$ cat src/rtl/serial_subtractor_if.sv
// Operand/result bundle for the bit-serial subtractor.
// master: issues start with operands A/B and observes busy/done/Diff/Bout.
// slave : the subtractor itself; consumes start/A/B and drives the status and result.
interface serial_subtractor_if #(
    parameter int WIDTH = 8
);
    logic             start;
    logic [WIDTH-1:0] A;
    logic [WIDTH-1:0] B;
    logic             busy;
    logic             done;
    logic [WIDTH-1:0] Diff;
    logic             Bout;

    modport master (
        output start, A, B,
        input  busy, done, Diff, Bout
    );

    modport slave (
        input  start, A, B,
        output busy, done, Diff, Bout
    );
endinterface

$ cat src/rtl/serial_subtractor.sv
// Bit-serial subtractor: Diff = A - B, LSB first, one full-subtractor cell plus a borrow flop.
// Latency: start sampled at edge N -> done pulses in the cycle after edge N+WIDTH.
// No backpressure: start is accepted only in IDLE/DONE and ignored while busy.
//
// Ports:
//   clk        rising-edge clock
//   rst        asynchronous active-high reset
//   bus.start  load A/B and begin (accepted in IDLE or DONE only)
//   bus.A/B    minuend / subtrahend, captured on an accepted start
//   bus.busy   high while bits are being shifted
//   bus.done   one-cycle pulse, Diff/Bout valid
//   bus.Diff   A - B modulo 2^WIDTH, held until the next accepted start
//   bus.Bout   final unsigned borrow (A < B), held with Diff
module serial_subtractor #(
    parameter int WIDTH = 8
) (
    input  logic                 clk,
    input  logic                 rst,
    serial_subtractor_if.slave   bus
);

    localparam int             CW   = (WIDTH > 1) ? $clog2(WIDTH) : 1;
    localparam logic [CW-1:0]  LAST = CW'(WIDTH - 1);

    typedef enum logic [1:0] {
        IDLE  = 2'd0,
        SHIFT = 2'd1,
        DONE  = 2'd2
    } state_t;

    state_t           state;
    logic [WIDTH-1:0] areg;
    logic [WIDTH-1:0] breg;
    logic [WIDTH-1:0] diff_q;
    logic [CW-1:0]    cnt;
    logic             br;
    logic             busy_q;
    logic             done_q;
    logic             bout_q;

    // Full-subtractor cell operating on the current LSBs.
    logic a0;
    logic b0;
    logic d;
    logic br_next;

    always_comb begin
        a0      = areg[0];
        b0      = breg[0];
        d       = a0 ^ b0 ^ br;
        // Borrow out when a0 < b0, or when the bits are equal and a borrow came in.
        br_next = (~a0 & b0) | (~(a0 ^ b0) & br);
    end

    always_ff @(posedge clk or posedge rst) begin
        if (rst) begin
            state  <= IDLE;
            areg   <= '0;
            breg   <= '0;
            diff_q <= '0;
            cnt    <= '0;
            br     <= 1'b0;
            busy_q <= 1'b0;
            done_q <= 1'b0;
            bout_q <= 1'b0;
        end else begin
            case (state)
                IDLE, DONE: begin
                    // done is a single-cycle pulse; leaving DONE always drops it.
                    done_q <= 1'b0;
                    if (bus.start) begin
                        areg   <= bus.A;
                        breg   <= bus.B;
                        br     <= 1'b0;
                        cnt    <= '0;
                        diff_q <= '0;
                        bout_q <= 1'b0;
                        busy_q <= 1'b1;
                        state  <= SHIFT;
                    end else begin
                        busy_q <= 1'b0;
                        state  <= IDLE;
                    end
                end

                SHIFT: begin
                    // Result bits enter at the MSB so the LSB lands at bit 0 after WIDTH shifts.
                    diff_q <= {d, diff_q[WIDTH-1:1]};
                    areg   <= {1'b0, areg[WIDTH-1:1]};
                    breg   <= {1'b0, breg[WIDTH-1:1]};
                    br     <= br_next;
                    cnt    <= cnt + 1'b1;
                    if (cnt == LAST) begin
                        bout_q <= br_next;
                        busy_q <= 1'b0;
                        done_q <= 1'b1;
                        state  <= DONE;
                    end
                end

                default: begin
                    busy_q <= 1'b0;
                    done_q <= 1'b0;
                    state  <= IDLE;
                end
            endcase
        end
    end

    assign bus.busy = busy_q;
    assign bus.done = done_q;
    assign bus.Diff = diff_q;
    assign bus.Bout = bout_q;

endmodule

$ cat src/flat_wrapper.sv
// flat-port wrapper written by rule: the top's interface ports become plain ports
module serial_subtractor_flat 
#(
    parameter int WIDTH = 8
)
  (clk, rst, bus_start, bus_A, bus_B, bus_busy, bus_done, bus_Diff, bus_Bout);
  serial_subtractor_if #(.WIDTH(WIDTH)) bus_i ();
  input  logic clk;
  input  logic rst;
  input wire logic [$bits(bus_i.start)-1:0] bus_start;
  input wire logic [$bits(bus_i.A)-1:0] bus_A;
  input wire logic [$bits(bus_i.B)-1:0] bus_B;
  output wire logic [$bits(bus_i.busy)-1:0] bus_busy;
  output wire logic [$bits(bus_i.done)-1:0] bus_done;
  output wire logic [$bits(bus_i.Diff)-1:0] bus_Diff;
  output wire logic [$bits(bus_i.Bout)-1:0] bus_Bout;
  assign bus_i.start = bus_start;
  assign bus_i.A = bus_A;
  assign bus_i.B = bus_B;
  assign bus_busy = bus_i.busy;
  assign bus_done = bus_i.done;
  assign bus_Diff = bus_i.Diff;
  assign bus_Bout = bus_i.Bout;
  serial_subtractor #(.WIDTH(WIDTH)) u_core (.clk(clk), .rst(rst), .bus(bus_i));
endmodule
$ cat config.mk
export PLATFORM = ihp-sg13g2
export DESIGN_NAME = serial_subtractor_flat
export DESIGN_NICKNAME = d
export VERILOG_FILES = /design/src/rtl/serial_subtractor_if.sv /design/src/rtl/serial_subtractor.sv /design/src/flat_wrapper.sv
export SDC_FILE = /design/constraint.sdc
export NUM_CORES = 1
export LEC_CHECK = 0
export BUFFER_PORTS_ARGS = -buffer_cell sg13g2_buf_2
export CORE_AREA = 18 18 101 104
export DETAILED_ROUTE_END_ITERATION = 6
export DIE_AREA = 0 0 119 122
export SLEW_MARGIN = 30
export SYNTH_ARGS = -nofsm -noshare
export SYNTH_HDL_FRONTEND = slang
export SYNTH_SLANG_ARGS = --single-unit
$ cat constraint.sdc
create_clock -name clk -period 1.23 [get_ports clk]
set_input_delay 0.123 -clock clk [delete_from_list [all_inputs] [get_ports clk]]
set_output_delay 0.123 -clock clk [all_outputs]
set_load 0.05 [all_outputs]
$ cat ihp-sg13g2_excerpts/config.mk
# Some lines of ihp-sg13g2/config.mk
# A value set with ?= is a default, which the design's own settings replace.
export DONT_USE_CELLS += \
sg13g2_lgcp_1 \
sg13g2_sighold \
sg13g2_slgcp_1 \
sg13g2_dfrbp_2
export MIN_ROUTING_LAYER    ?= Metal2
export MAX_ROUTING_LAYER    ?= Metal5
$ cat ihp-sg13g2_excerpts/tech.lef
# Some lines of ihp-sg13g2/lef/sg13g2_tech.lef
LAYER Metal2
  TYPE ROUTING ;
  DIRECTION VERTICAL ;
  PITCH 0.48 ;
  WIDTH 0.20 ;
END Metal2
LAYER Metal3
  TYPE ROUTING ;
  DIRECTION HORIZONTAL ;
  PITCH 0.42 ;
  WIDTH 0.20 ;
END Metal3
LAYER Metal4
  TYPE ROUTING ;
  DIRECTION VERTICAL ;
  PITCH 0.48 ;
  WIDTH 0.20 ;
END Metal4
LAYER Metal5
  TYPE ROUTING ;
  DIRECTION HORIZONTAL ;
  PITCH 0.42 ;
  WIDTH 0.20 ;
END Metal5
# Some lines of ihp-sg13g2/lef/sg13g2_stdcell.lef
SITE CoreSite
  CLASS CORE ;
  SIZE 0.48 BY 3.78 ;
END CoreSite
$ cat ihp-sg13g2_excerpts/setRC.tcl
# Some lines of ihp-sg13g2/setRC.tcl
# Resistance in kohm and capacitance in pF, per um of wire. Final timing uses extracted values instead.
set_layer_rc -layer Metal2 -resistance 2.53519E-03 -capacitance 1.69121E-04
set_layer_rc -layer Metal3 -resistance 1.54329E-03 -capacitance 1.82832E-04
set_layer_rc -layer Metal4 -resistance 6.31424E-04 -capacitance 1.66454E-04
set_layer_rc -layer Metal5 -resistance 6.84051E-04 -capacitance 8.57431E-05
set_wire_rc -signal -resistance 2.07259E-03 -capacitance 1.73072E-04
set_wire_rc -clock -resistance 2.48603E-03 -capacitance 1.44812E-04
$ cat ihp-sg13g2_excerpts/cells.lib
/* An excerpt, not the whole library; the values are those that the flow read. Cells: for some kinds
   of gate, the type with the most instances after synthesis (run 1). Some cells of the worst setup
   path after layout (run 1) are included. Some of that path's arcs have their delay table, with
   only the index points near the path's slews and loads. Where several tables fit an arc's edges,
   the slowest sets its delay; tables that set no delay on this path are left out. Everything else
   is left out. */
/* ihp-sg13g2/lib/sg13g2_stdcell_typ_1p20V_25C.lib */
library (sg13g2_stdcell_typ_1p20V_25C) {
  delay_model : table_lookup;
  capacitive_load_unit (1,pf);
  leakage_power_unit : "1pW";
  time_unit : "1ns";
  voltage_unit : "1V";
  input_threshold_pct_fall : 50;
  input_threshold_pct_rise : 50;
  nom_temperature : 25;
  nom_voltage : 1.2;
  output_threshold_pct_fall : 50;
  output_threshold_pct_rise : 50;
  slew_lower_threshold_pct_fall : 20;
  slew_lower_threshold_pct_rise : 20;
  slew_upper_threshold_pct_fall : 80;
  slew_upper_threshold_pct_rise : 80;
  operating_conditions (sg13g2_stdcell_typ_1p20V_25C) {
    process : 1;
    temperature : 25;
    voltage : 1.2;
  }
  lu_table_template (TIMING_DELAY_7x7ds1) {
    variable_1 : input_net_transition;
    variable_2 : total_output_net_capacitance;
  }
  cell (sg13g2_buf_1) {
    area : 7.2576;
    pin (X) {
      direction : "output";
      function : "A";
      timing () {
        related_pin : "A";
        timing_sense : positive_unate;
        timing_type : combinational;
        cell_rise (TIMING_DELAY_7x7ds1) {
          index_1 ("0.0966, 0.174, 0.3294");
          index_2 ("0.0234, 0.039");
          values ( \
            "0.149228, 0.192875", \
            "0.170779, 0.214343", \
            "0.202704, 0.246186" \
          );
        }
      }
    }
    pin (A) {
      direction : "input";
      capacitance : 0.00226339;
    }
  }
  cell (sg13g2_dfrbpq_1) {
    area : 48.9888;
    cell_leakage_power : 510.516;
    pin (Q) {
      direction : "output";
      function : "IQ";
      timing () {
        related_pin : "CLK";
        timing_sense : non_unate;
        timing_type : rising_edge;
        cell_rise (TIMING_DELAY_7x7ds1) {
          index_1 ("0.0186, 0.0966, 0.174");
          index_2 ("0.001, 0.0234, 0.039");
          values ( \
            "0.156312, 0.221556, 0.264872", \
            "0.193883, 0.259702, 0.303134", \
            "0.219552, 0.28525, 0.328671" \
          );
        }
      }
    }
    pin (CLK) {
      direction : "input";
      capacitance : 0.00276968;
    }
    pin (D) {
      direction : "input";
      capacitance : 0.00141962;
    }
    pin (RESET_B) {
      direction : "input";
      capacitance : 0.00508666;
    }
    ff (IQ,IQN) {
      clear : "RESET_B'";
      clocked_on : "CLK";
      next_state : "D";
    }
  }
  cell (sg13g2_inv_1) {
    area : 5.4432;
    cell_leakage_power : 63.0032;
    pin (Y) {
      direction : "output";
      function : "!(A)";
    }
    pin (A) {
      direction : "input";
      capacitance : 0.00286745;
    }
  }
  cell (sg13g2_mux2_1) {
    area : 18.144;
    cell_leakage_power : 246.339;
    pin (X) {
      direction : "output";
      function : "(!S*A0)+(S*A1)";
    }
    pin (A0) {
      direction : "input";
      capacitance : 0.00278055;
    }
    pin (A1) {
      direction : "input";
      capacitance : 0.00288461;
    }
    pin (S) {
      direction : "input";
      capacitance : 0.00505031;
    }
  }
  cell (sg13g2_nand2_1) {
    area : 7.2576;
    cell_leakage_power : 81.2456;
    pin (Y) {
      direction : "output";
      function : "!(A*B)";
    }
    pin (A) {
      direction : "input";
      capacitance : 0.00288593;
    }
    pin (B) {
      direction : "input";
      capacitance : 0.00297812;
    }
  }
  cell (sg13g2_nand2b_1) {
    area : 9.072;
    pin (Y) {
      direction : "output";
      function : "!(!A_N*B)";
      timing () {
        related_pin : "A_N";
        timing_sense : positive_unate;
        timing_type : combinational;
        cell_rise (TIMING_DELAY_7x7ds1) {
          index_1 ("0.0186, 0.0966");
          index_2 ("0.001, 0.0234, 0.039");
          values ( \
            "0.0520899, 0.117563, 0.161084", \
            "0.0854411, 0.151485, 0.195193" \
          );
        }
      }
    }
    pin (A_N) {
      direction : "input";
      capacitance : 0.00224218;
    }
    pin (B) {
      direction : "input";
      capacitance : 0.00302537;
    }
  }
  cell (sg13g2_nand3_1) {
    area : 9.072;
    pin (Y) {
      direction : "output";
      function : "!(A*B*C)";
      timing () {
        related_pin : "B";
        timing_sense : negative_unate;
        timing_type : combinational;
        cell_fall (TIMING_DELAY_7x7ds1) {
          index_1 ("0.0966, 0.174");
          index_2 ("0.001, 0.0234");
          values ( \
            "0.0793009, 0.223065", \
            "0.0964369, 0.254611" \
          );
        }
      }
    }
    pin (A) {
      direction : "input";
      capacitance : 0.00287977;
    }
    pin (B) {
      direction : "input";
      capacitance : 0.00300949;
    }
    pin (C) {
      direction : "input";
      capacitance : 0.00297917;
    }
  }
  cell (sg13g2_o21ai_1) {
    area : 9.072;
    cell_leakage_power : 126.64;
    pin (Y) {
      direction : "output";
      function : "!((A1+A2)*B1)";
      timing () {
        related_pin : "B1";
        timing_sense : negative_unate;
        timing_type : combinational;
        when : "(!A1 * A2)";
        cell_rise (TIMING_DELAY_7x7ds1) {
          index_1 ("0.0186, 0.0966, 0.174");
          index_2 ("0.001, 0.0234");
          values ( \
            "0.0262113, 0.103863", \
            "0.049992, 0.147256", \
            "0.0625123, 0.18345" \
          );
        }
      }
    }
    pin (A1) {
      direction : "input";
      capacitance : 0.00337155;
    }
    pin (A2) {
      direction : "input";
      capacitance : 0.0033406;
    }
    pin (B1) {
      direction : "input";
      capacitance : 0.00320963;
    }
  }
}
# [Use of the excerpt's cells after synthesis (run 1)]
[synth_cell_usage] lib_cell="dfrbpq_1" n=31 total_area_um2=1518.7
[synth_cell_usage] lib_cell="mux2_1" n=30 total_area_um2=544.3
[synth_cell_usage] lib_cell="o21ai_1" n=15 total_area_um2=136.1
[synth_cell_usage] lib_cell="nand2_1" n=9 total_area_um2=65.3
[synth_cell_usage] lib_cell="inv_1" n=8 total_area_um2=43.5
[synth_cell_usage] lib_cell="nand3_1" n=6 total_area_um2=54.4
[synth_cell_usage] lib_cell="nand2b_1" n=1 total_area_um2=9.1
[synth_cell_usage] lib_cell="types not in the excerpt (15)" n=19 total_area_um2=272.2
[synth_cell_usage] lib_cell="all cells" n=119 total_area_um2=2643.6

# [Slew, load and delay along the final worst setup path (run 1)]
# With extracted wires. A load is pins plus wire; the timer also models wire resistance, so a delay can differ from the table's value at that load.
[layout_launch] path_type="reg-to-reg" launch_clock_arrival_ns=0.2193
[layout_path_arcs] lib_cell="dfrbpq_1" arc="CLK -> Q" edge_in_out="rise -> rise" input_wire_delay_ns=0.0000 input_transition_ns=0.0368 load_cap_pF=0.0136 cell_delay_ns=0.2019 out_arrival_ns=0.4212
[layout_path_arcs] lib_cell="nand2b_1" arc="A_N -> Y" edge_in_out="rise -> rise" input_wire_delay_ns=0.0001 input_transition_ns=0.0640 load_cap_pF=0.0222 cell_delay_ns=0.1337 out_arrival_ns=0.5550
[layout_path_arcs] lib_cell="buf_1" arc="A -> X" edge_in_out="rise -> rise" input_wire_delay_ns=0.0002 input_transition_ns=0.1088 load_cap_pF=0.0237 cell_delay_ns=0.1534 out_arrival_ns=0.7086
[layout_path_arcs] lib_cell="buf_1" arc="A -> X" edge_in_out="rise -> rise" input_wire_delay_ns=0.0002 input_transition_ns=0.1032 load_cap_pF=0.0374 cell_delay_ns=0.1900 out_arrival_ns=0.8988
[layout_path_arcs] lib_cell="nand3_1" arc="B -> Y" edge_in_out="rise -> fall" input_wire_delay_ns=0.0004 input_transition_ns=0.1579 load_cap_pF=0.0042 cell_delay_ns=0.1150 out_arrival_ns=1.0142
[layout_path_arcs] lib_cell="o21ai_1" arc="B1 -> Y" edge_in_out="fall -> rise" input_wire_delay_ns=0.0000 input_transition_ns=0.0738 load_cap_pF=0.0039 cell_delay_ns=0.0549 out_arrival_ns=1.0691
[layout_capture] arrival_ns=1.0692 required_ns=1.3150 path_slack_ns=0.2459

==> results.txt, run 1 <==
----------------------------------------------------
[Logic synthesis]
  Synth cell types ... 22
  Most frequent cells after synthesis ... sg13g2_dfrbpq_1 (31), sg13g2_mux2_1 (30), sg13g2_o21ai_1 (15)
  Register bit count reported by yosys ... 31
  Number of cells produced by synthesis ... 119
  Sequential-to-total area share from yosys stat ... 0.574
  Syn nets ... 138
  Proportion of netlist area held by the largest area contributor ... 0.574
  Total number of yosys warnings ... 1
  Most area-hungry cell type in the Yosys netlist ... sg13g2_dfrbpq_1
  Area of the mapped netlist ... 2640 um2
  Library cell with the highest instance count after synthesis ... sg13g2_dfrbpq_1
  Top cells by area in the synthesized netlist ... sg13g2_dfrbpq_1 (57%), sg13g2_mux2_1 (21%), sg13g2_o21ai_1 (5.1%)
  Most used DFF post-synth ... sg13g2_dfrbpq_1
  Post-Synthesis Mean Instance Area ... 22.2 um2

[Floorplanning]
  Number of top-level design ports ... 30
  Die outline width ... 119 um
  Die span in y ... 122 um
  Tap cell count ... 0
  Standard cell core area ... 6870 um2
  Initial Utilization ... 0.385
  Row count ... 22
  Die ar. ... 14,500 um2

[Clock tree]
  Latest clock arrival within the worst-skew pair ... 0.22 ns
  Clk pin slew, worst setup/hold paths ... 0.04 ns
  Total number of clock tree sinks ... 31
  Clk buf depth ... 2
  Setup Buffers After CTS ... 0
  Number of hold buffers added after cts ... 0
  CTS tree ... built
  Cells resized by post-CTS repair ... 0
  CTS HTree Levels ... 3
  Root Driver ... sg13g2_buf_4
  TritonCTS Buffers ... 9

[GRT]
  Global Route Usage Sum ... 0.0471
  Aggregate global routing overflow ... 0
  First-pass GRT wire length ... 6980 um
  Maximum number of pins on one net before global-route repair ... 9
  Antenna violations before repair ... 0
  Vias in the first global route ... 1,065

[Placement]
  HPWL after detailed placement ... 3430 um
  Placer's final routability congestion estimate ... 0.485
  Dpl cell area ... 2890 um2
  Number of buffers inserted by port buffering ... 29

[Cells and area]
  Synth-to-Final Area Change ... 14.5%
  N_diodes ... 0
  Register Area ... 1520 um2
  Total of fill cells in the finished design ... 412
  Area of the multi-input gates ... 960 um2
  Area of all placed cells without fillers ... 3030 um2
  Post-layout nets ... 184
  Share of cells above drive strength 1 ... 0.256

[Timing]
  Setup total negative slack ... 0 ns
  Pins over their fanout limit ... 0
  Number of setup violations in the final report ... 0
  Final hold violation count ... 0
  Minimum period implied by the final worst setup slack ... 0.984 ns
  Period Utilization, post-route ... 0.800
  Relative max-transition margin ... 0.904
  Final number of max-transition violations ... 0
  Worst-margin pin slew ... 0.240 ns
  Unrepaired setup endpoints after global routing ... false
  Worst clock skew on the final layout ... 0.00308 ns
  Maximum clock frequency ... 1020 MHz

[Route]
  Router iterations before antenna repair ... 3
  Total via count after detailed routing ... 946
  # DRC ... 0
  Count of routing violations after the opening detailed-route iteration ... 31
  Detailed-route wire length ... 4460 um
  Per-cell via count in the routed design ... 5.77
  Number of antenna-violating nets in the routed design ... 0
  WL/cell ... 27.2 um

[Pwr]
  Pwr/cell area ... 1240 nW/um2
  Worst voltage drop across the vdd grid ... 0.0111 V
  Static Leak ... 0.257 uW

[Worst setup path]
  Reg-to-reg startpoint ... u_core.bus.done
  Arrival time reported for the critical path endpoint ... 1.07 ns
  Type of destination of the critical path ... register
  Category of the worst setup path launch point ... register
  Launch point of the critical path ... u_core.bus.done
  Critical Path RT ... 1.32 ns
  Crit path max fanout ... 8
  Worst Setup Path Type ... reg2reg

[Min path]
  Startpoint of the most critical hold path ... bus_B[7]
  Path type of the worst min-delay path ... in2reg

[Run status]
  Result of the run ... completed

[Run]
  Number of max-capacitance violations reported ... 0

----------------------------------------------------
registers in the layout, summed over array words and instances (netlist names):
name	cells
u_core.br	1
u_core.breg	8
u_core.bus.Bout	1
u_core.areg	8
u_core.bus.done	1
u_core.cnt	3
u_core.bus.Diff	8
u_core.state	1
where the power goes:
| group | internal [uW] | switching [uW] |
|---|---|---|
| Clock | 269 | 226 |
| Sequential | 1900 | 157 |
| Combinational | 573 | 635 |
worst paths after layout:
check	to	slack, ns	cells past startpoint
min in group asynchronous	u_core.bus.Diff[3]	0.24	2
max reg2reg	u_core.bus.Diff[1]	0.25	5
max	u_core.bus.Diff[1]	0.25	5
max in group asynchronous	u_core.breg[4]	0.69	3
min reg2reg	u_core.bus.Diff[0]	0.30	2
min	u_core.breg[7]	0.07	3
final cells by class:
class / instances / area share
clock buffer: 9 / 0.0432
clock inverter: 1 / 0.00180
inverter: 8 / 0.0144
multi-input combinational: 74 / 0.317
sequential: 31 / 0.502
timing repair buffer: 41 / 0.122
placed cells by master (no fill, tap or decap), types with 2 or more instances in the layout:
cell type / synthesis / final
sg13g2_mux2_1: 30 / 30
sg13g2_buf_2: 1 / 30
sg13g2_dfrbpq_1: 31 / 31
sg13g2_o21ai_1: 15 / 15
sg13g2_nand2_1: 9 / 9
sg13g2_nand3_1: 6 / 6
sg13g2_and2_1: 2 / 2
sg13g2_inv_1: 8 / 9
sg13g2_buf_4: 3 / 9
sg13g2_buf_1: 0 / 10
sg13g2_and3_1: 2 / 2
critical path, stage by stage, from the launching register on:
cell and delay, ns:
sg13g2_dfrbpq_1 0.20, sg13g2_nand2b_1 0.13, sg13g2_buf_1 0.15, sg13g2_buf_1 0.19, sg13g2_nand3_1 0.11, sg13g2_o21ai_1 0.05
metrics by stage:
| step | total power, uW | utilization | hold WS [ns] | std cells | setup WS (ns) |
|---|---|---|---|---|---|
| 2_1_floorplan | 3030 | - | 0.219 | 119 | 0.215 |
| 3_3_place_gp | 3230 | 0.421 | 0.289 | 154 | 0.293 |
| 3_5_place_dp | 3290 | 0.421 | 0.294 | 154 | 0.252 |
| 4_1_cts | 3800 | 0.441 | 0.0632 | 164 | 0.246 |
| 5_1_grt | 3950 | 0.441 | 0.0566 | 164 | 0.161 |
| 6_report | 3760 | 0.441 | 0.0699 | 164 | 0.246 |
routing by layer:
metal	vias to the layer above	part of all wire	GRT usage	routed length [um]
Metal2	417	0.57	0.124	2540
Metal4	0	0.0022	0	10
Metal5	-	0	0	0
Metal1	525	-	-	-
Metal3	4	0.43	0.0716	1910
logic make-up (layout without fill, tap and decap cells):
group / Yosys count / count (layout) / share of synthesized area
xor gates and xnor gates: 2 / 2 / 0.0110
buffers and inverters: 14 / 59 / 0.0625
and+or+nand+nor: 25 / 25 / 0.0865
muxes: 30 / 30 / 0.206
AOI/OAI and AO/OA: 17 / 17 / 0.0597
DFF: 31 / 31 / 0.574
(Power assumes the default switching activity.)
==> inputs of run 2 (changes only) <==
Settings changed: ABC_AREA set to 1, CORE_AREA 18 18 101 104 to 18 18 102 105, DIE_AREA 0 0 119 122 to 0 0 120 123.
Clock period 1.23 ns to 0.95 ns, I/O delays scaled along.
==> results.txt, run 2 <==
----------------------------------------------------
[Clock tree]
  Root Driver ... sg13g2_buf_4 (unchanged)
  Clk buf depth ... 2 (unchanged)
  CTS tree ... built (unchanged)
  Total number of clock tree sinks ... 31 (unchanged)
  CTS HTree Levels ... 3 (unchanged)
  Clk pin slew, worst setup/hold paths ... 0.04 ns (about the same)
  Latest clock arrival within the worst-skew pair ... 0.22 ns (about the same)
  Number of hold buffers added after cts ... 0 (unchanged)
  TritonCTS Buffers ... 9 (unchanged)

[Cells and area]
  Commonest cells after routing, fill and taps aside ... sg13g2_buf_2 (34), sg13g2_dfrbpq_1 (31), sg13g2_nand2_1 (30) (was sg13g2_dfrbpq_1 (31), sg13g2_mux2_1 (30), sg13g2_buf_2 (30))
  Leading cell type in the layout, fill and taps excluded ... sg13g2_buf_2 (was sg13g2_dfrbpq_1)
  Synth-to-Final Area Change ... 16.8% (was 14.5%)
  Post-layout nets ... 249 (was 184)
  Register Area ... 1520 um2 (unchanged)
  Total of fill cells in the finished design ... 454 (was 412)
  Share of cells above drive strength 1 ... 0.227 (was 0.256)
  N_diodes ... 0 (unchanged)
  Area of the multi-input gates ... 922 um2 (was 960 um2)

[Timing]
  Final number of max-transition violations ... 0 (unchanged)
  Final hold violation count ... 0 (unchanged)
  Number of setup violations in the final report ... 0 (unchanged)
  Worst hold slack ... 0.0470 ns (was 0.0699 ns)
  Setup total negative slack ... 0 ns (unchanged)
  Period Utilization, post-route ... 0.943 (was 0.800)
  Worst-margin pin slew ... 0.230 ns (was 0.240 ns)
  Relative max-transition margin ... 0.908 (was 0.904)
  Minimum period implied by the final worst setup slack ... 0.896 ns (was 0.984 ns)
  Worst clock skew on the final layout ... 0.00450 ns (was 0.00308 ns)
  Pins over their fanout limit ... 0 (unchanged)
  Maximum clock frequency ... 1120 MHz (was 1020 MHz)

[Pwr]
  Sequential group share of total power ... 0.510 (was 0.547)
  Sw Share ... 0.324 (was 0.271)
  Net switching power of the design ... 1790 uW (was 1020 uW)
  Worst voltage drop across the vdd grid ... 0.0268 V (was 0.0111 V)
  Share of power burned in combinational logic ... 0.375 (was 0.321)
  Design internal power ... 3730 uW (was 2740 uW)
  Static Leak ... 0.244 uW (was 0.257 uW)
  Part of the power in the clock network ... 0.116 (was 0.132)
  Pwr/cell area ... 1720 nW/um2 (was 1240 nW/um2)

[Worst setup path]
  Standard cell with the maximum stage delay on the critical path ... sg13g2_dfrbpq_1 (unchanged)
  Category of the worst setup path launch point ... register (unchanged)
  Category of cells accounting for the largest share of critical-path delay ... simple AND/OR/NAND/NOR gates (was buffers and inverters)
  Critical-path cell list ... nand2b_1 > nand2_2 > buf_4 > buf_1 > nand3_1 > o21ai_1 (was nand2b_1 > buf_1 > buf_1 > nand3_1 > o21ai_1)
  Buf/Inv on CP ... 2 (unchanged)
  Worst Setup Path Type ... reg2reg (unchanged)
  Crit path max fanout ... 7 (was 8)
  Largest stage delay on the critical path ... 0.22 ns (was 0.20 ns)
  Minimum setup slack among reg-to-reg paths ... 0.05 ns (was 0.25 ns)
  Reg-to-reg startpoint ... u_core.state[0] (was u_core.bus.done)
  Number of cells on the worst reg-to-reg path ... 6 (was 5)
  Type of destination of the critical path ... register (unchanged)
  Launch point of the critical path ... u_core.state[0] (was u_core.bus.done)
  Critical Path RT ... 1.05 ns (was 1.32 ns)
  Arrival time reported for the critical path endpoint ... 0.99 ns (was 1.07 ns)
  R2r endpoint ... u_core.breg[5] (was u_core.bus.Diff[1])

[Logic synthesis]
  Post-Synthesis Mean Instance Area ... 15.9 um2 (was 22.2 um2)
  Most used DFF post-synth ... sg13g2_dfrbpq_1 (unchanged)
  Total number of yosys warnings ... 1 (unchanged)
  Syn nets ... 191 (was 138)
  Sequential-to-total area share from yosys stat ... 0.554 (was 0.574)
  Synth cell types ... 15 (was 22)
  Register bit count reported by yosys ... 31 (unchanged)
  Most frequent cells after synthesis ... sg13g2_dfrbpq_1 (31), sg13g2_nand2_1 (30), sg13g2_o21ai_1 (26) (was sg13g2_dfrbpq_1 (31), sg13g2_mux2_1 (30), sg13g2_o21ai_1 (15))
  Number of cells produced by synthesis ... 172 (was 119)
  Most area-hungry cell type in the Yosys netlist ... sg13g2_dfrbpq_1 (unchanged)
  Proportion of netlist area held by the largest area contributor ... 0.554 (was 0.574)
  Area of the mapped netlist ... 2740 um2 (was 2640 um2)
  Library cell with the highest instance count after synthesis ... sg13g2_dfrbpq_1 (unchanged)
  Top cells by area in the synthesized netlist ... sg13g2_dfrbpq_1 (55%), sg13g2_o21ai_1 (8.6%), sg13g2_nand3_1 (8.3%) (was sg13g2_dfrbpq_1 (57%), sg13g2_mux2_1 (21%), sg13g2_o21ai_1 (5.1%))

[Route]
  Router iterations before antenna repair ... 4 (was 3)
  Total via count after detailed routing ... 1,173 (was 946)
  Number of antenna-violating nets in the routed design ... 0 (unchanged)
  Post-route Metal2 wirelength ... 2830 um (was 2540 um)
  Metal4 routed WL ... 11 um (was 10 um)
  # DRC ... 0 (unchanged)
  Routed wire length on Metal3 ... 1860 um (was 1910 um)
  WL/cell ... 20.5 um (was 27.2 um)
  Detailed-route wire length ... 4700 um (was 4460 um)
  Per-cell via count in the routed design ... 5.12 (was 5.77)
  Count of routing violations after the opening detailed-route iteration ... 28 (was 31)

[GRT]
  Global Route Usage Sum ... 0.0473 (was 0.0471)
  Vias in the first global route ... 1,262 (was 1,065)
  First-pass GRT wire length ... 7390 um (was 6980 um)
  Metal2 track utilization from global routing ... 0.121 (was 0.124)
  Metal4 capacity usage during global routing ... 0 (unchanged)
  Most crowded layer after global routing ... Metal2 (unchanged)
  Antenna violations before repair ... 0 (unchanged)
  Global-route track usage on Metal3 ... 0.0733 (was 0.0716)
  Maximum number of pins on one net before global-route repair ... 9 (unchanged)
  Aggregate global routing overflow ... 0 (unchanged)

[Run]
  Number of max-capacitance violations reported ... 0 (unchanged)

[Run status]
  Result of the run ... completed (unchanged)

[Floorplanning]
  Tap cell count ... 0 (unchanged)
  Die outline width ... 120 um (was 119 um)
  Number of top-level design ports ... 30 (unchanged)
  Row count ... 22 (unchanged)
  Standard cell core area ... 6950 um2 (was 6870 um2)
  Die span in y ... 123 um (was 122 um)
  Die ar. ... 14,800 um2 (was 14,500 um2)
  Initial Utilization ... 0.394 (was 0.385)

[Placement]
  HPWL after detailed placement ... 3610 um (was 3430 um)
  Placer's final routability congestion estimate ... 0.458 (was 0.485)
  Number of buffers inserted by port buffering ... 29 (unchanged)

[Min path]
  Destination of the worst hold path ... u_core.breg[7] (unchanged)
  Path type of the worst min-delay path ... in2reg (unchanged)
  Startpoint of the most critical hold path ... bus_B[7] (unchanged)
  Worst hold stages ... 3 (unchanged)

----------------------------------------------------
run 2: metrics by stage:
stage | cell area (um2) | worst slack [ns] | utilization | instances | power, uW
floorplan | 2740 | 0.0266 | - | 172 | 4470
global placement | 3040 | 0.0985 | 0.438 | 217 | 4820
detailed placement | 3040 | 0.0634 | 0.438 | 217 | 4870
CTS | 3180 | 0.0558 | 0.457 | 227 | 5520
global route | 3200 | -0.0148 | 0.461 | 229 | 5890
finish | 3200 | 0.0541 | 0.461 | 229 | 5520
run 2: timing repair:
action | in CTS | in global routing
setup buffers | 0 | 2
setup endpoints to repair | 0 | 2
gates resized for setup | 0 | 2
endpoints found under the hold margin | 0 | 0
run 2: worst max path at each step:
stage,slack (ns),endpoint,cells past startpoint
after floorplan,0.03,u_core.bus.Bout,6
after global placement,0.1,u_core.areg[6],6
after detailed placement,0.06,u_core.breg[2],6
after CTS,0.06,u_core.breg[2],6
after global routing,-0.01,u_core.breg[5],6
final,0.05,u_core.breg[5],6
run 2: per-layer routing:
metal | share of wire | vias to the layer above
Metal1 | - | 686
Metal2 | 0.60 | 483
Metal3 | 0.40 | 4
Metal4 | 0.0023 | 0
Metal5 | 0 | -
run 2: tightest hold or removal path: stages:
cell and delay (ns):
sg13g2_buf_2 0.06, sg13g2_nand3_1 0.04, sg13g2_o21ai_1 0.04
run 2: final cells by class:
cell class / count / share of cell area
sequential: 31 / 0.474
multi-input combinational: 107 / 0.288
timing repair buffer: 55 / 0.149
inverter: 26 / 0.0465
clock buffer: 9 / 0.0408
clock inverter: 1 / 0.00170
run 2: kinds of logic after synthesis:
kind of cell / count (synthesis) / share of synthesized area
AOI/OAI and AO/OA: 29 / 0.0960
buffers and inverters: 34 / 0.109
DFF: 31 / 0.554
and+or+nand+nor: 78 / 0.240
run 2: power by group through the flow:
stage          registers (uW)  logic (uW)  clock network (uW)
6_report                 2810        2070                 638
5_1_grt                  2860        2320                 716
4_1_cts                  2820        2050                 657
3_5_place_dp             2840        2030                   0
3_3_place_gp             2820        2000                   0
2_1_floorplan            3100        1370                   0
==> inputs of run 3 (changes only) <==
Clock period 0.95 ns to 1 ns, I/O delays scaled along.
==> results.txt, run 3 (synthesis gave the netlist of run 2 again) <==
----------------------------------------------------
[Run status]
  Result of the run ... completed (unchanged)

[Worst setup path]
  Reg-to-reg startpoint ... u_core.state[0] (unchanged)
  Worst Setup Path Type ... reg2reg (unchanged)
  Buf/Inv on CP ... 2 (unchanged)
  Number of cells on the worst reg-to-reg path ... 6 (unchanged)
  Category of the worst setup path launch point ... register (unchanged)
  Critical-path cell list ... inv_4 > nor2_2 > buf_1 > nand2_1 > nand3_1 > o21ai_1 (was nand2b_1 > nand2_2 > buf_4 > buf_1 > nand3_1 > o21ai_1)
  Crit path max fanout ... 8 (was 7)
  Capturing element of the worst setup path ... u_core.breg[2] (was u_core.breg[5])
  Minimum setup slack among reg-to-reg paths ... 0.10 ns (was 0.05 ns)
  Arrival time reported for the critical path endpoint ... 1.00 ns (was 0.99 ns)
  Depth of the critical timing path with buffers and inverters included ... 6 (unchanged)
  Largest stage delay on the critical path ... 0.22 ns (about the same)
  R2r endpoint ... u_core.breg[2] (was u_core.breg[5])
  Category of cells accounting for the largest share of critical-path delay ... simple AND/OR/NAND/NOR gates (unchanged)
  Critical Path RT ... 1.10 ns (was 1.05 ns)
  Standard cell with the maximum stage delay on the critical path ... sg13g2_dfrbpq_1 (unchanged)
  Launch point of the critical path ... u_core.state[0] (unchanged)
  Type of destination of the critical path ... register (unchanged)

[GRT]
  Global Route Usage Sum ... 0.0472 (was 0.0473)
  First-pass GRT wire length ... 7390 um (about the same)
  Antenna violations before repair ... 0 (unchanged)
  Vias in the first global route ... 1,193 (was 1,262)
  Aggregate global routing overflow ... 0 (unchanged)
  Maximum number of pins on one net before global-route repair ... 9 (unchanged)

[Floorplanning]
  Tap cell count ... 0 (unchanged)
  Standard cell core area ... 6950 um2 (unchanged)
  Die outline width ... 120 um (unchanged)
  Number of top-level design ports ... 30 (unchanged)
  Row count ... 22 (unchanged)
  Initial Utilization ... 0.394 (unchanged)
  Die ar. ... 14,800 um2 (unchanged)
  Die span in y ... 123 um (unchanged)

[Run]
  Number of max-capacitance violations reported ... 0 (unchanged)

[Timing]
  Period Utilization, post-route ... 0.899 (was 0.943)
  Final number of max-transition violations ... 0 (unchanged)
  Minimum period implied by the final worst setup slack ... 0.899 ns (was 0.896 ns)
  Maximum clock frequency ... 1110 MHz (was 1120 MHz)
  Worst clock skew on the final layout ... 0.00286 ns (was 0.00450 ns)
  Final hold violation count ... 0 (unchanged)
  Number of setup violations in the final report ... 0 (unchanged)
  Relative max-transition margin ... 0.904 (was 0.908)
  Unrepaired setup endpoints after global routing ... false
  Pins over their fanout limit ... 0 (unchanged)
  Setup total negative slack ... 0 ns (unchanged)
  Worst-margin pin slew ... 0.242 ns (was 0.230 ns)

[Placement]
  Number of buffers inserted by port buffering ... 29 (unchanged)
  Placer's final routability congestion estimate ... 0.459 (was 0.458)
  HPWL after detailed placement ... 3590 um (was 3610 um)

[Clock tree]
  CTS HTree Levels ... 3 (unchanged)
  Clk buf depth ... 2 (unchanged)
  Number of hold buffers added after cts ... 0 (unchanged)
  Cells resized by post-CTS repair ... 0 (unchanged)
  Root Driver ... sg13g2_buf_4 (unchanged)
  Clk pin slew, worst setup/hold paths ... 0.04 ns (about the same)
  Total number of clock tree sinks ... 31 (unchanged)
  CTS tree ... built (unchanged)
  Latest clock arrival within the worst-skew pair ... 0.22 ns (about the same)
  TritonCTS Buffers ... 9 (unchanged)
  Setup Buffers After CTS ... 0 (unchanged)

[Min path]
  Worst hold stages ... 3 (unchanged)
  Startpoint of the most critical hold path ... bus_B[7] (unchanged)
  Path type of the worst min-delay path ... in2reg (unchanged)

[Cells and area]
  Synth-to-Final Area Change ... 14.6% (was 16.8%)
  Total of fill cells in the finished design ... 462 (was 454)
  Commonest cells after routing, fill and taps aside ... sg13g2_buf_2 (33), sg13g2_dfrbpq_1 (31), sg13g2_nand2_1 (30) (was sg13g2_buf_2 (34), sg13g2_dfrbpq_1 (31), sg13g2_nand2_1 (30))
  Leading cell type in the layout, fill and taps excluded ... sg13g2_buf_2 (unchanged)
  N_diodes ... 0 (unchanged)
  Share of cells above drive strength 1 ... 0.220 (was 0.227)
  Post-layout nets ... 243 (was 249)
  Finished Core Util ... 0.452 (was 0.461)

[Route]
  WL/cell ... 21.2 um (was 20.5 um)
  # DRC ... 0 (unchanged)
  Total via count after detailed routing ... 1,177 (was 1,173)
  Count of routing violations after the opening detailed-route iteration ... 35 (was 28)
  Number of antenna-violating nets in the routed design ... 0 (unchanged)
  Router iterations before antenna repair ... 4 (unchanged)
  Detailed-route wire length ... 4730 um (was 4700 um)
  Per-cell via count in the routed design ... 5.28 (was 5.12)

[Pwr]
  Post-layout total power ... 5170 uW (was 5520 uW)
  Worst voltage drop across the vdd grid ... 0.0156 V (was 0.0268 V)
  Pwr/cell area ... 1650 nW/um2 (was 1720 nW/um2)
  Static Leak ... 0.246 uW (was 0.244 uW)

----------------------------------------------------
-- run 3: tightest hold or removal path: cells and delay by family --
kind	cells	cell delay, ns
buffers and inverters	1	0.06
AND/OR/NAND/NOR	1	0.04
AO/OA/AOI/OAI	1	0.04
-- run 3: worst min-delay path by stage --
stage	slack, ns	endpoint
CTS	0.05	u_core.breg[7]
detailed placement	0.28	u_core.breg[7]
global placement	0.28	u_core.breg[7]
global route	0.04	u_core.breg[7]
finish	0.05	u_core.breg[7]
floorplan	0.20	u_core.areg[7]
-- run 3: report_power, final --
group	switching, uW	internal (uW)	total, uW
Combinational	1250	645	1890
Clock	283	331	614
Sequential	152	2510	2660
-- run 3: metal layers --
metal | vias up | global-route usage | wire, um
Metal5 | - | 0 | 0
Metal4 | 0 | 0 | 26
Metal3 | 4 | 0.0728 | 1940
Metal2 | 504 | 0.121 | 2760
Metal1 | 669 | - | -
-- run 3: per-stage QoR --
| step | worst slack, ns | hold slack (ns) | cells | instance area [um2] |
|---|---|---|---|---|
| after CTS | 0.0879 | 0.0471 | 223 | 3140 |
| after floorplan | 0.0766 | 0.203 | 172 | 2740 |
| after global routing | 0.0171 | 0.0401 | 223 | 3140 |
| after global placement | 0.137 | 0.278 | 213 | 3000 |
| after detailed placement | 0.0937 | 0.283 | 213 | 3000 |
| final | 0.101 | 0.0517 | 223 | 3140 |
-- run 3: area by class of cell --
type / instances / area [um2] / share of cell area
clock buffers: 9 / 131 / 0.0416
multi-input cells: 107 / 922 / 0.293
inverters: 26 / 149 / 0.0474
repair buffers: 49 / 415 / 0.132
flip-flops and latches: 31 / 1520 / 0.484
clock inverters: 1 / 5.44 / 0.00173
